===== src/rtl/multicycle_control.sv =====
// Control unit for the 8-bit multicycle MIPS datapath: Moore FSM sequencing
// fetch/decode/execute/memory/writeback plus the ALU control decoder.
module multicycle_control (
  input  logic       clk,
  input  logic       reset,
  input  logic [5:0] op,
  input  logic [5:0] funct,
  input  logic       zero,
  output logic       memread,
  output logic       memwrite,
  output logic       alusrca,
  output logic [1:0] alusrcb,
  output logic       iord,
  output logic [3:0] irwrite,
  output logic       memtoreg,
  output logic       regdst,
  output logic       regwrite,
  output logic [1:0] pcsource,
  output logic       pcen,
  output logic [2:0] alucontrol
);

  localparam logic [5:0] OP_LB    = 6'b100000;
  localparam logic [5:0] OP_SB    = 6'b101000;
  localparam logic [5:0] OP_RTYPE = 6'b000000;
  localparam logic [5:0] OP_BEQ   = 6'b000100;
  localparam logic [5:0] OP_J     = 6'b000010;
  localparam logic [5:0] OP_ADDI  = 6'b001000;

  typedef enum logic [3:0] {
    S_FETCH1, S_FETCH2, S_FETCH3, S_FETCH4, S_DECODE, S_MEMADR,
    S_LBRD, S_LBWR, S_SBWR, S_RTYPEEX, S_RTYPEWR, S_BEQEX, S_JEX,
    S_ADDIEX, S_ADDIWR
  } state_t;

  typedef enum logic [1:0] {
    ALUOP_ADD   = 2'b00,
    ALUOP_SUB   = 2'b01,
    ALUOP_FUNCT = 2'b10
  } aluop_t;

  state_t state_q, state_d;
  state_t cur;
  aluop_t aluop;
  logic   pcwrite, branch;

  always_ff @(posedge clk) begin
    if (reset) state_q <= S_FETCH1;
    else       state_q <= state_d;
  end

  always_comb begin
    state_d = S_FETCH1;
    unique case (state_q)
      S_FETCH1: state_d = S_FETCH2;
      S_FETCH2: state_d = S_FETCH3;
      S_FETCH3: state_d = S_FETCH4;
      S_FETCH4: state_d = S_DECODE;
      S_DECODE: begin
        case (op)
          OP_LB, OP_SB: state_d = S_MEMADR;
          OP_RTYPE:     state_d = S_RTYPEEX;
          OP_BEQ:       state_d = S_BEQEX;
          OP_J:         state_d = S_JEX;
          OP_ADDI:      state_d = S_ADDIEX;
          default:      state_d = S_FETCH1;
        endcase
      end
      S_MEMADR:  state_d = (op == OP_SB) ? S_SBWR : S_LBRD;
      S_LBRD:    state_d = S_LBWR;
      S_RTYPEEX: state_d = S_RTYPEWR;
      S_ADDIEX:  state_d = S_ADDIWR;
      default:   state_d = S_FETCH1;
    endcase
  end

  // While reset is held the outputs decode as FETCH1, with every write and
  // read strobe masked so nothing in the datapath or memory changes.
  always_comb begin
    cur      = reset ? S_FETCH1 : state_q;
    memread  = 1'b0;
    memwrite = 1'b0;
    alusrca  = 1'b0;
    alusrcb  = 2'b00;
    iord     = 1'b0;
    irwrite  = 4'b0000;
    memtoreg = 1'b0;
    regdst   = 1'b0;
    regwrite = 1'b0;
    pcsource = 2'b00;
    pcwrite  = 1'b0;
    branch   = 1'b0;
    aluop    = ALUOP_ADD;
    unique case (cur)
      S_FETCH1, S_FETCH2, S_FETCH3, S_FETCH4: begin
        memread = 1'b1;
        iord    = 1'b1;
        alusrca = 1'b1;
        alusrcb = 2'b01;
        pcwrite = 1'b1;
        case (cur)
          S_FETCH1: irwrite = 4'b0001;
          S_FETCH2: irwrite = 4'b0010;
          S_FETCH3: irwrite = 4'b0100;
          default:  irwrite = 4'b1000;
        endcase
      end
      S_DECODE: begin
        alusrca = 1'b1;
        alusrcb = 2'b11;
      end
      S_MEMADR, S_ADDIEX: alusrcb = 2'b10;
      S_LBRD:             memread = 1'b1;
      S_LBWR: begin
        regwrite = 1'b1;
        regdst   = 1'b1;
      end
      S_SBWR:             memwrite = 1'b1;
      S_RTYPEEX:          aluop = ALUOP_FUNCT;
      S_RTYPEWR: begin
        regwrite = 1'b1;
        memtoreg = 1'b1;
      end
      S_BEQEX: begin
        aluop    = ALUOP_SUB;
        branch   = 1'b1;
        pcsource = 2'b01;
      end
      S_JEX: begin
        pcwrite  = 1'b1;
        pcsource = 2'b10;
      end
      S_ADDIWR: begin
        regwrite = 1'b1;
        memtoreg = 1'b1;
        regdst   = 1'b1;
      end
      default: ;
    endcase
    if (reset) begin
      memread  = 1'b0;
      irwrite  = 4'b0000;
      pcwrite  = 1'b0;
      branch   = 1'b0;
    end
    pcen = pcwrite | (branch & zero);
  end

  always_comb begin
    alucontrol = 3'b010;
    unique case (aluop)
      ALUOP_SUB: alucontrol = 3'b110;
      ALUOP_FUNCT: begin
        case (funct)
          6'b100010: alucontrol = 3'b110;
          6'b100100: alucontrol = 3'b000;
          6'b100101: alucontrol = 3'b001;
          6'b101010: alucontrol = 3'b111;
          default:   alucontrol = 3'b010;
        endcase
      end
      default: alucontrol = 3'b010;
    endcase
  end

endmodule


===== config.mk =====
export PLATFORM = asap7
export DESIGN_NAME = multicycle_control
export DESIGN_NICKNAME = d
export VERILOG_FILES = /design/src/rtl/multicycle_control.sv
export SDC_FILE = /design/constraint.sdc
export NUM_CORES = 1
export LEC_CHECK = 0
export ABC_AREA = 1
export BUFFER_PORTS_ARGS = -buffer_cell BUFx2_ASAP7_75t_R
export CAP_MARGIN = 10
export CELL_PAD_IN_SITES_DETAIL_PLACEMENT = 1
export CELL_PAD_IN_SITES_GLOBAL_PLACEMENT = 1
export CORE_MARGIN = 3
export CORE_UTILIZATION = 32
export CORNER = BC
export CTS_CLUSTER_DIAMETER = 8
export DETAILED_ROUTE_END_ITERATION = 7
export GPL_TIMING_DRIVEN = 0
export PLACE_DENSITY = 0.77
export SLEW_MARGIN = 15
export SYNTH_ARGS = -nofsm -noshare
export SYNTH_HDL_FRONTEND = slang
export SYNTH_SLANG_ARGS = --single-unit

===== constraint.sdc =====
# times in ps, capacitances in fF
create_clock -name clk -period 150 [get_ports clk]
set_input_delay 7.5 -clock clk [delete_from_list [all_inputs] [get_ports clk]]
set_output_delay 7.5 -clock clk [all_outputs]
set_load 2 [all_outputs]

# Yosys cells after proc, flatten, opt, wreduce, memory -nomap -nowiden
# Cells that the tools add are included.
# Widths: inputs -> output; s select.
dict set report totals {
  out_inout_bits 19
  mem_bits_ro 0
  reg_bits 4
  inputBits 15
  ram_bits 0
  mem_count 0
  latchBits 0
  word_cells 72
}
dict set report classes {
  bitwise 2
  reduce_logical 12
  n_addsub 0
  div 0
  multipliers 0
  mux 24
  n_eq_ne 33
  shift 0
  magnitude_cmp 0
}
# operator count
set op_table {}
lappend op_table {{$eq 4x4->1 const B} 9}
lappend op_table {{$eq 6x6->1 const B} 6}
lappend op_table {{$pmux 4 s9} 1}
lappend op_table {{$eq 4x3->1 const B} 7}
lappend op_table {{$pmux 4 s5} 1}
lappend op_table {{$eq 4x2->1 const B} 4}
lappend op_table {{$mux 4} 4}
lappend op_table {{$reduce_or 5->1} 3}
lappend op_table {{$mux 1} 12}
lappend op_table {{$pmux 3 s4} 1}
lappend op_table {{$pmux 4 s3} 1}
lappend op_table {{$eq 4x1->1 const B} 2}
lappend op_table {{$logic_not 4->1} 2}
lappend op_table {{$pmux 2 s2} 2}
lappend op_table {{$reduce_or 2->1} 4}
lappend op_table {{$eq 6x2->1 const B} 1}
lappend op_table {{$eq 6x3->1 const B} 1}
lappend op_table {{$eq 6x4->1 const B} 1}
lappend op_table {{$logic_not 6->1} 1}
lappend op_table {{$pmux 2 s3} 1}
lappend op_table {{$pmux 3 s2} 1}
lappend op_table {{$reduce_or 4->1} 1}
lappend op_table {{$reduce_or 3->1} 1}
lappend op_table {{$eq 2x1->1 const B} 1}
lappend op_table {{other kinds (3)} 3}

# Logic depth before layout (Yosys ltp)
# Gate-level depths: netlist of run 1.
dict set report logic_depth {
  word_depth 6
  ltp_mapped 7
  depth_no_buf 7
}

# Least setup slack after synthesis of run 1
# No wires, ideal clock.
dict set report synth_timing {
  path_type {reg-to-reg}
  from {reg state_q[0]}
  to {reg state_q[0]}
  period_less_slack_ps 149.3
  path_stages_with_launch 8
  t_required_ps 134.6
  path_buffers 0
  slack_ps 0.7
  setup_time_ps 15.4
  t_arrival_ps 133.9
  path_cell_list {DFFHQNx1 -> INVx4 -> NAND2x2 -> INVx4 -> NAND2x2 -> NAND2x2 -> OR2x2 -> AOI21x1}
}
dict set report synth_via {
  elab_chain_cells 2
  word_cells_on_any_way 10
  classes_between {eq/ne: 8; mux: 1; reduce/logical: 1}
}
# item line
set synth_rtl {}
lappend synth_rtl {{from (decl)} 42} ;# state_t state_q, state_d;
lappend synth_rtl {{from (signal assigned)} 49} ;# else state_q <= state_d;
lappend synth_rtl {{$eq 4x4->1 (tied with other cells)} 54} ;# unique case (state_q)
lappend synth_rtl {{$pmux 4 s9 (*)} 54}
# Every way passes the cells marked *; elsewhere a longest branch is shown, timed or not.
# A chain may end at the register's enable or synchronous reset.

# Worst setup path in the final report of run 1
dict set report layout_timing {
  from {reg state_q[0]}
  to {out alucontrol[2]}
}
dict set report layout_via {
  elab_chain_cells 5
  word_cells_on_any_way 7
  classes_between {eq/ne: 4; mux: 3}
}
# item line
set layout_rtl {}
lappend layout_rtl {{$mux 4 (*)} 80} ;# cur = reset ? S_FETCH1 : state_q;
lappend layout_rtl {{$eq 4x4->1} 94} ;# unique case (cur)
lappend layout_rtl {{$pmux 2 s2 (*)} 94}
lappend layout_rtl {{$eq 2x2->1 or $eq 2x1->1 (tied branches)} 151} ;# unique case (aluop)
lappend layout_rtl {{$pmux 3 s2 (*)} 151}
lappend layout_rtl {{to (decl)} 20} ;# output logic [2:0] alucontrol
# Marked as above.

==> impl_metrics.yaml, run 1 <==
final_layout:
  largest-register: "state_q"
  area_delta_synth_final_pct: 56.7
  final_cell_mix: "BUFx2 (25), BUFx3 (22), INVx1 (12), NOR2x1 (11), NAND2x1 (9)"
  fin_cells: 195
  largest_reg_flops: 4
  n_antenna_cell: 0
  top_regs: "state_q (4)"
  nets: 172
  drive_above_1_share_pct: 58.1
  mostFrequentLayoutCell: "BUFx2"
  design_area_um2: 16.8
clocking:
  insertion_delay_ps: 25
  clock_sinks: 4
  clockBufferDepth: 2
  cts_tree: "done"
  numCtsBuffers: 3
  cts-root-buf: "BUFx2"
  clk_pin_slew_ps: 7
  cts.htree.levels: 1
  cts_hold_buf: 0
timing:
  relSlewSlack_pct: 89.1
  layout_worst_path_cycle_share_pct: 111
  fin_worst_skew_ps: 1.16
  rsz0062_at_grt: "true"
  drv_slew: 0
  worstMarginPinSlew_ps: 34.9
  hold_slack_ps: 11.9
  report.final.setup_viol: 21
  hold_violations: 0
  setup_ws_ps: -15.8
  fin_crit_ps: 166
  fmaxAchievable_mhz: 6030
synthesis:
  yosysTopAreaCell: "DFFHQNx1"
  synth_top_area_share_pct: 10.9
  syn_area_per_cell_um2: 0.104
  synth.distinct_cells: 26
  synth_area_leaders: "DFFHQNx1 (11%), NOR2x1 (9.0%), AOI21x1 (8.7%)"
  ys_seq_elements: 4
  synth_cells: 103
  ys_seq_area_share_pct: 10.9
  synth_warnings: 1
  syn_area_um2: 10.7
  synth_nets: 118
global_route:
  overflow: 0
  grt_max_degree: 9
  grt_pass1_wl_um: 526
  grt_pass1_vias: 1054
  grt_use_total_pct: 3.00
critical_path:
  worstPathArrival_ps: 158
  r2r_slack_ps: -3
  worstSetupPathType: "reg -> out"
  crit_buf_inv: 3
  path_delay_family: "flip-flops"
  r2r-start: "state_q[0]$_SDFF_PP0_"
  r2r_cells: 8
  cp-end-kind: "output port"
  cp_max_fo: 5
  required_ps: 143
  crit_path_top_delay_cell: "DFFHQNx2"
  critPathMostFrequentCell: "INVx4"
  max_stage_delay_ps: 53
  r2r_end: "state_q[0]$_SDFF_PP0_"
  start_kind: "flip-flop"
  path_cells: "INVx4, NAND2x2, INVx4, AND3x4, AO21x1, BUFx3"
routing:
  routedWlPerCell_um: 1.75
  drc_errors: 0
  drt_iter0_drc: 3
  first_pass_iters: 2
  via_per_inst: 5.17
  num_vias: 1009
  drt-total-wl_um: 341
  final_antenna_net_count: 0
die:
  std_cell_rows: 20
  fp.dieH_um: 11.8
  dieArea_um2: 139
  dieWidth_um: 11.8
  initial_core_util_pct: 34.8
  core_um2: 30.9
  io_pins: 34
placed_design:
  gp_congestion: 0.460
  portBuffers: 33
  dpl_cell_area_um2: 14.3
  dp.cells: 176
  dpl.hpwl_um: 287
hold_path:
  min_path_type: "in -> reg"
  hold_start: "op[5]"
  hold-path-cell-count: 4
  hold_end: "state_q[0]$_SDFF_PP0_"
power_and_ir_drop:
  p_sw_uw: 73.6
  leakage_uw: 0.0128
  p_int_uw: 118
  sequentialPowerShare_pct: 26.2
  ir_worst_vdd_mv: 10.8
  switching_share_pct: 38.4
  clkPwrFrac_pct: 21.9
  power_density_nw_per_um2: 11400
  comb_power_share_pct: 51.9
  p_total_uw: 192
run:
  maxCapViolations: 0
run_status:
  run_status: "complete, but fails checks"
  violations: "negative setup slack"
==> synthesized netlist by cell type (all sizes together) <==
library cell and count:
AND2 10, AND3 10, AND4 2, AO21 4
AO32 2, AOI21 8, AOI211 1, BUF 3
DFFHQN 4, INV 19, NAND2 16, NOR2 15
NOR3 2, OA21 1, OA211 1, OAI21 3
OAI22 1, OR2 1
==> power by group through the flow <==
stage	clock, uW	sequential [uW]	combinational [uW]
detailed placement	0	50.6	80.6
finish	42.0	50.1	99.5
global route	46.1	50.3	104
floorplan	0	50.2	57.2
CTS	43.1	50.3	94.6
global placement	0	50.6	79.7
==> worst max-delay path by stage <==
| stage | start | cells past startpoint | endpoint | slack, ps |
|---|---|---|---|---|
| final | state_q[0]$_SDFF_PP0_ | 6 | alucontrol[2] | -16 |
| after detailed placement | state_q[0]$_SDFF_PP0_ | 7 | state_q[0]$_SDFF_PP0_ | -6 |
| after CTS | state_q[0]$_SDFF_PP0_ | 4 | alusrcb[0] | -17 |
| after floorplan | state_q[0]$_SDFF_PP0_ | 7 | state_q[0]$_SDFF_PP0_ | 0.7 |
| after global routing | state_q[0]$_SDFF_PP0_ | 6 | pcen | -22 |
| after global placement | state_q[0]$_SDFF_PP0_ | 7 | state_q[0]$_SDFF_PP0_ | -5 |
==> final cells by class <==
| type | count | area [um2] |
|---|---|---|
| Buffer | 3 | 0.379 |
| Clock buffer | 3 | 0.219 |
| Fill cell | 255 | 14.1 |
| Inverter | 19 | 1.06 |
| Multi-Input combinational cell | 77 | 8.53 |
| Sequential cell | 4 | 1.20 |
| Tap cell | 40 | 1.17 |
| Timing Repair Buffer | 49 | 4.29 |
==> worst reg2reg max path, stage by stage, from the launching register on <==
cell      delay (ps)
DFFHQNx2          53
INVx4             11
NAND2x2           13
INVx4              8
BUFx3             15
NAND2x2           10
NAND2x2            8
OR2x2             18
AOI21x1            8
==> repair_timing <==
item / in CTS / in global routing
setup buffers: 13 / 5
setup endpoints to repair: 20 / 22
pin swaps: 7 / 7
gates cloned: 0 / 0
resized for setup: 16 / 13
==> cells by family after synthesis <==
kind of cell / count (synthesis) / share of synthesized area (%)
simple gates: 56 / 53.7
buf+inv: 22 / 13.0
compound gates: 21 / 22.4
flops: 4 / 10.9
==> layer usage <==
metal | track usage, % | up-vias | wire, um | share of wire, %
M7 | 0 | - | 0 | 0
M6 | 0 | 0 | 0 | 0
M5 | 1.87 | 0 | 33 | 9.7
M4 | 1.62 | 20 | 34 | 10
M3 | 5.98 | 48 | 160 | 47
M2 | 5.27 | 506 | 112 | 33
M1 | - | 435 | - | -
==> per-stage QoR <==
stage	setup TNS, ps	utilization (%)	setup slack [ps]
after detailed placement	-14.4	46.3	-5.74
after CTS	-165	52.2	-17.4
final	-147	54.5	-15.8
after global routing	-264	54.5	-21.6
after global placement	-11.8	46.3	-5.18
after floorplan	0	-	0.689
(Power assumes the default switching activity.)
==> run 2: changes to the inputs <==
ABC_AREA = unset   (was 1)
CORE_UTILIZATION = 30   (was 32)
==> impl_metrics.yaml, run 2 <==
final_layout:
  nets: 153
  final_core_util_pct: 54.1
  drive_above_1_share_pct: 58.8
  area_delta_synth_final_pct: 68.1
  design_area_um2: 15.0
  n_antenna_cell: 0
  largest-register: "state_q"
  mostFrequentLayoutCell: "BUFx2"
  top_regs: "state_q (4)"
  largest_reg_flops: 4
  final_cell_mix: "BUFx2 (27), BUFx3 (20), BUFx6f (11), AND3x1 (9)"
power_and_ir_drop:
  p_total_uw: 169
  sequentialPowerShare_pct: 26.4
  comb_power_share_pct: 48.4
  switching_share_pct: 34.3
  power_density_nw_per_um2: 11300
  leakage_uw: 0.0118
  clkPwrFrac_pct: 25.2
  p_sw_uw: 58.0
  ir_worst_vdd_mv: 4.86
  p_int_uw: 111
timing:
  fin_crit_ps: 169
  setup_ws_ps: -18.8
  hold_violations: 0
  rsz0062_at_grt: "true"
  layout_worst_path_cycle_share_pct: 113
  tns_ps: -150
  fmaxAchievable_mhz: 5930
  relSlewSlack_pct: 89.5
  report.final.setup_viol: 15
  fin_worst_skew_ps: 1.01
  drv_slew: 0
  worstMarginPinSlew_ps: 33.7
routing:
  drt_iter0_drc: 15
  routedWlPerCell_um: 2.17
  num_vias: 1017
  drt-total-wl_um: 377
  drc_errors: 0
  via_per_inst: 5.84
  first_pass_iters: 2
  final_antenna_net_count: 0
synthesis:
  synth_nets: 102
  synth_cells: 87
  ys_seq_elements: 4
  synthArstFlopShare_pct: 0
  synth_area_leaders: "DFFHQNx1 (13%), AND3x1 (11%), NOR2x1 (7.9%)"
  syn_area_um2: 8.91
  synth_top_area_share_pct: 13.1
  synth_warnings: 1
  synth_commonest_cells: "AND3x1 (11), INVx1 (9), NOR2x1 (8)"
  syn_area_per_cell_um2: 0.102
  synth_flop_cell: "DFFHQNx1"
  yosysTopAreaCell: "DFFHQNx1"
  yosysMostFrequentCell: "AND3x1"
  synth.distinct_cells: 28
  ys_seq_area_share_pct: 13.1
global_route:
  grt_pass1_vias: 996
  grt_pass1_wl_um: 519
  grt_max_degree: 11
  overflow: 0
  grt_use_total_pct: 3.09
placed_design:
  gp_congestion: 0.480
  dpl.hpwl_um: 276
  portBuffers: 31
  dpl_cell_area_um2: 12.3
run:
  maxCapViolations: 0
die:
  std_cell_rows: 19
  initial_core_util_pct: 32.2
  dieWidth_um: 11.4
  dieArea_um2: 131
  core_um2: 27.7
  fp.dieH_um: 11.4
  io_pins: 34
critical_path:
  r2r-start: "state_q[0]$_SDFF_PP0_"
  start_kind: "flip-flop"
  cp_max_fo: 5
  worstSetupPathType: "reg -> out"
  required_ps: 143
  startpoint: "state_q[0]$_SDFF_PP0_"
  r2r_end: "state_q[3]$_SDFF_PP0_"
  worstPathArrival_ps: 161
  path_delay_family: "buffers and inverters"
  cp-end-kind: "output port"
  crit_path_top_delay_cell: "DFFHQNx1"
  r2r_cells: 6
  r2r_slack_ps: 5
  crit_buf_inv: 3
  path_cells: "BUFx6f, BUFx6f, NOR2x2, NAND2x1, AOI211x1, AND2x2, BUFx6f"
  endpoint: "regdst"
  max_stage_delay_ps: 38
  path_depth: 7
  critPathMostFrequentCell: "BUFx6f"
clocking:
  clk_pin_slew_ps: 7
  cts_tree: "done"
  cts.htree.levels: 1
  insertion_delay_ps: 25
  cts-root-buf: "BUFx2"
  clockBufferDepth: 2
  numCtsBuffers: 3
  clock_sinks: 4
run_status:
  run_status: "complete, but fails checks"
  violations: "negative setup slack"
hold_path:
  min_path_type: "in -> reg"
==> run 2: cell count changes in the layout (fill, tap and decap cells not counted), moves of 2 or more <==
cell / delta
OR4x1: +3
NOR3x1: -2
AOI21x1: -4
NOR2x1: -5
BUFx3: -2
INVx1: -5
OAI21x1: -2
NOR2x2: -2
BUFx6f: +4
NAND2x1: -5
AND2x2: -2
NAND2x2: -6
BUFx2: +2
AO21x1: +3
==> run 2: worst register-to-register path, stage by stage, from the launching register on <==
cell and delay, ps:
DFFHQNx1 38, BUFx6f 18, BUFx3 16, NAND2x1 10, OR5x1 29, NOR2x1 8, OA211x2 19
==> run 2: stage by stage <==
stage               instances  hold WS (ps)  worst slack [ps]
detailed placement        156          38.0            -0.772
floorplan                  87          21.6              11.6
CTS                       167          10.8             -17.3
global placement          156          37.0            -0.294
global route              174          13.3             -23.4
finish                    174          11.0             -18.8
==> run 2: what timing repair did <==
item                       CTS  global route
hold buffers                 0             0
setup endpoints to repair   18            18
resized for setup           28             9
setup buffers                7             7
cloned                       1             0
pin swaps                    8             5
==> run 2: metal layers <==
layer  vias up  global-route usage [%]  wire length (um)
M7           -                       0                 0
M6           0                       0                 0
M5           0                    2.07                27
M4          15                    1.49                37
M3          50                    5.62               179
M2         548                    6.03               131
M1         404                       -                 -
==> run 2: cell families (layout without fill, tap and decap cells) <==
logic type | count (synthesis) | in the layout | synth area share [%]
flops | 4 | 4 | 13.1
simple gates | 43 | 43 | 45.7
compound gates | 20 | 20 | 24.5
buf+inv | 19 | 68 | 15.2
fa+ha+maj | 1 | 1 | 1.47
==> run 2: layout make-up <==
type	instances	area (um2)
Timing Repair Buffer	46	3.92
Fill cell	228	12.7
Inverter	10	0.510
Clock buffer	3	0.219
Buffer	9	1.18
Sequential cell	4	1.18
Tap cell	38	1.11
Multi-Input combinational cell	64	6.85
==> run 2: worst min-delay path by stage <==
stage	from	end	slack [ps]	depth (start not counted)
after floorplan	funct[2]	alucontrol[1]	22	1
after global placement	reset	state_q[1]$_SDFF_PP0_	37	3
after detailed placement	reset	state_q[1]$_SDFF_PP0_	38	3
after CTS	reset	state_q[1]$_SDFF_PP0_	11	3
after global routing	reset	state_q[1]$_SDFF_PP0_	13	3
final	reset	state_q[1]$_SDFF_PP0_	11	3
==> run 2: power groups by stage <==
stage	Clock (uW)	Sequential [uW]	Combinational, uW
detailed placement	0	45.4	62.7
floorplan	0	45.2	42.9
global route	44.1	44.8	85.3
CTS	42.5	44.7	74.7
finish	42.7	44.7	81.8
global placement	0	45.3	61.8
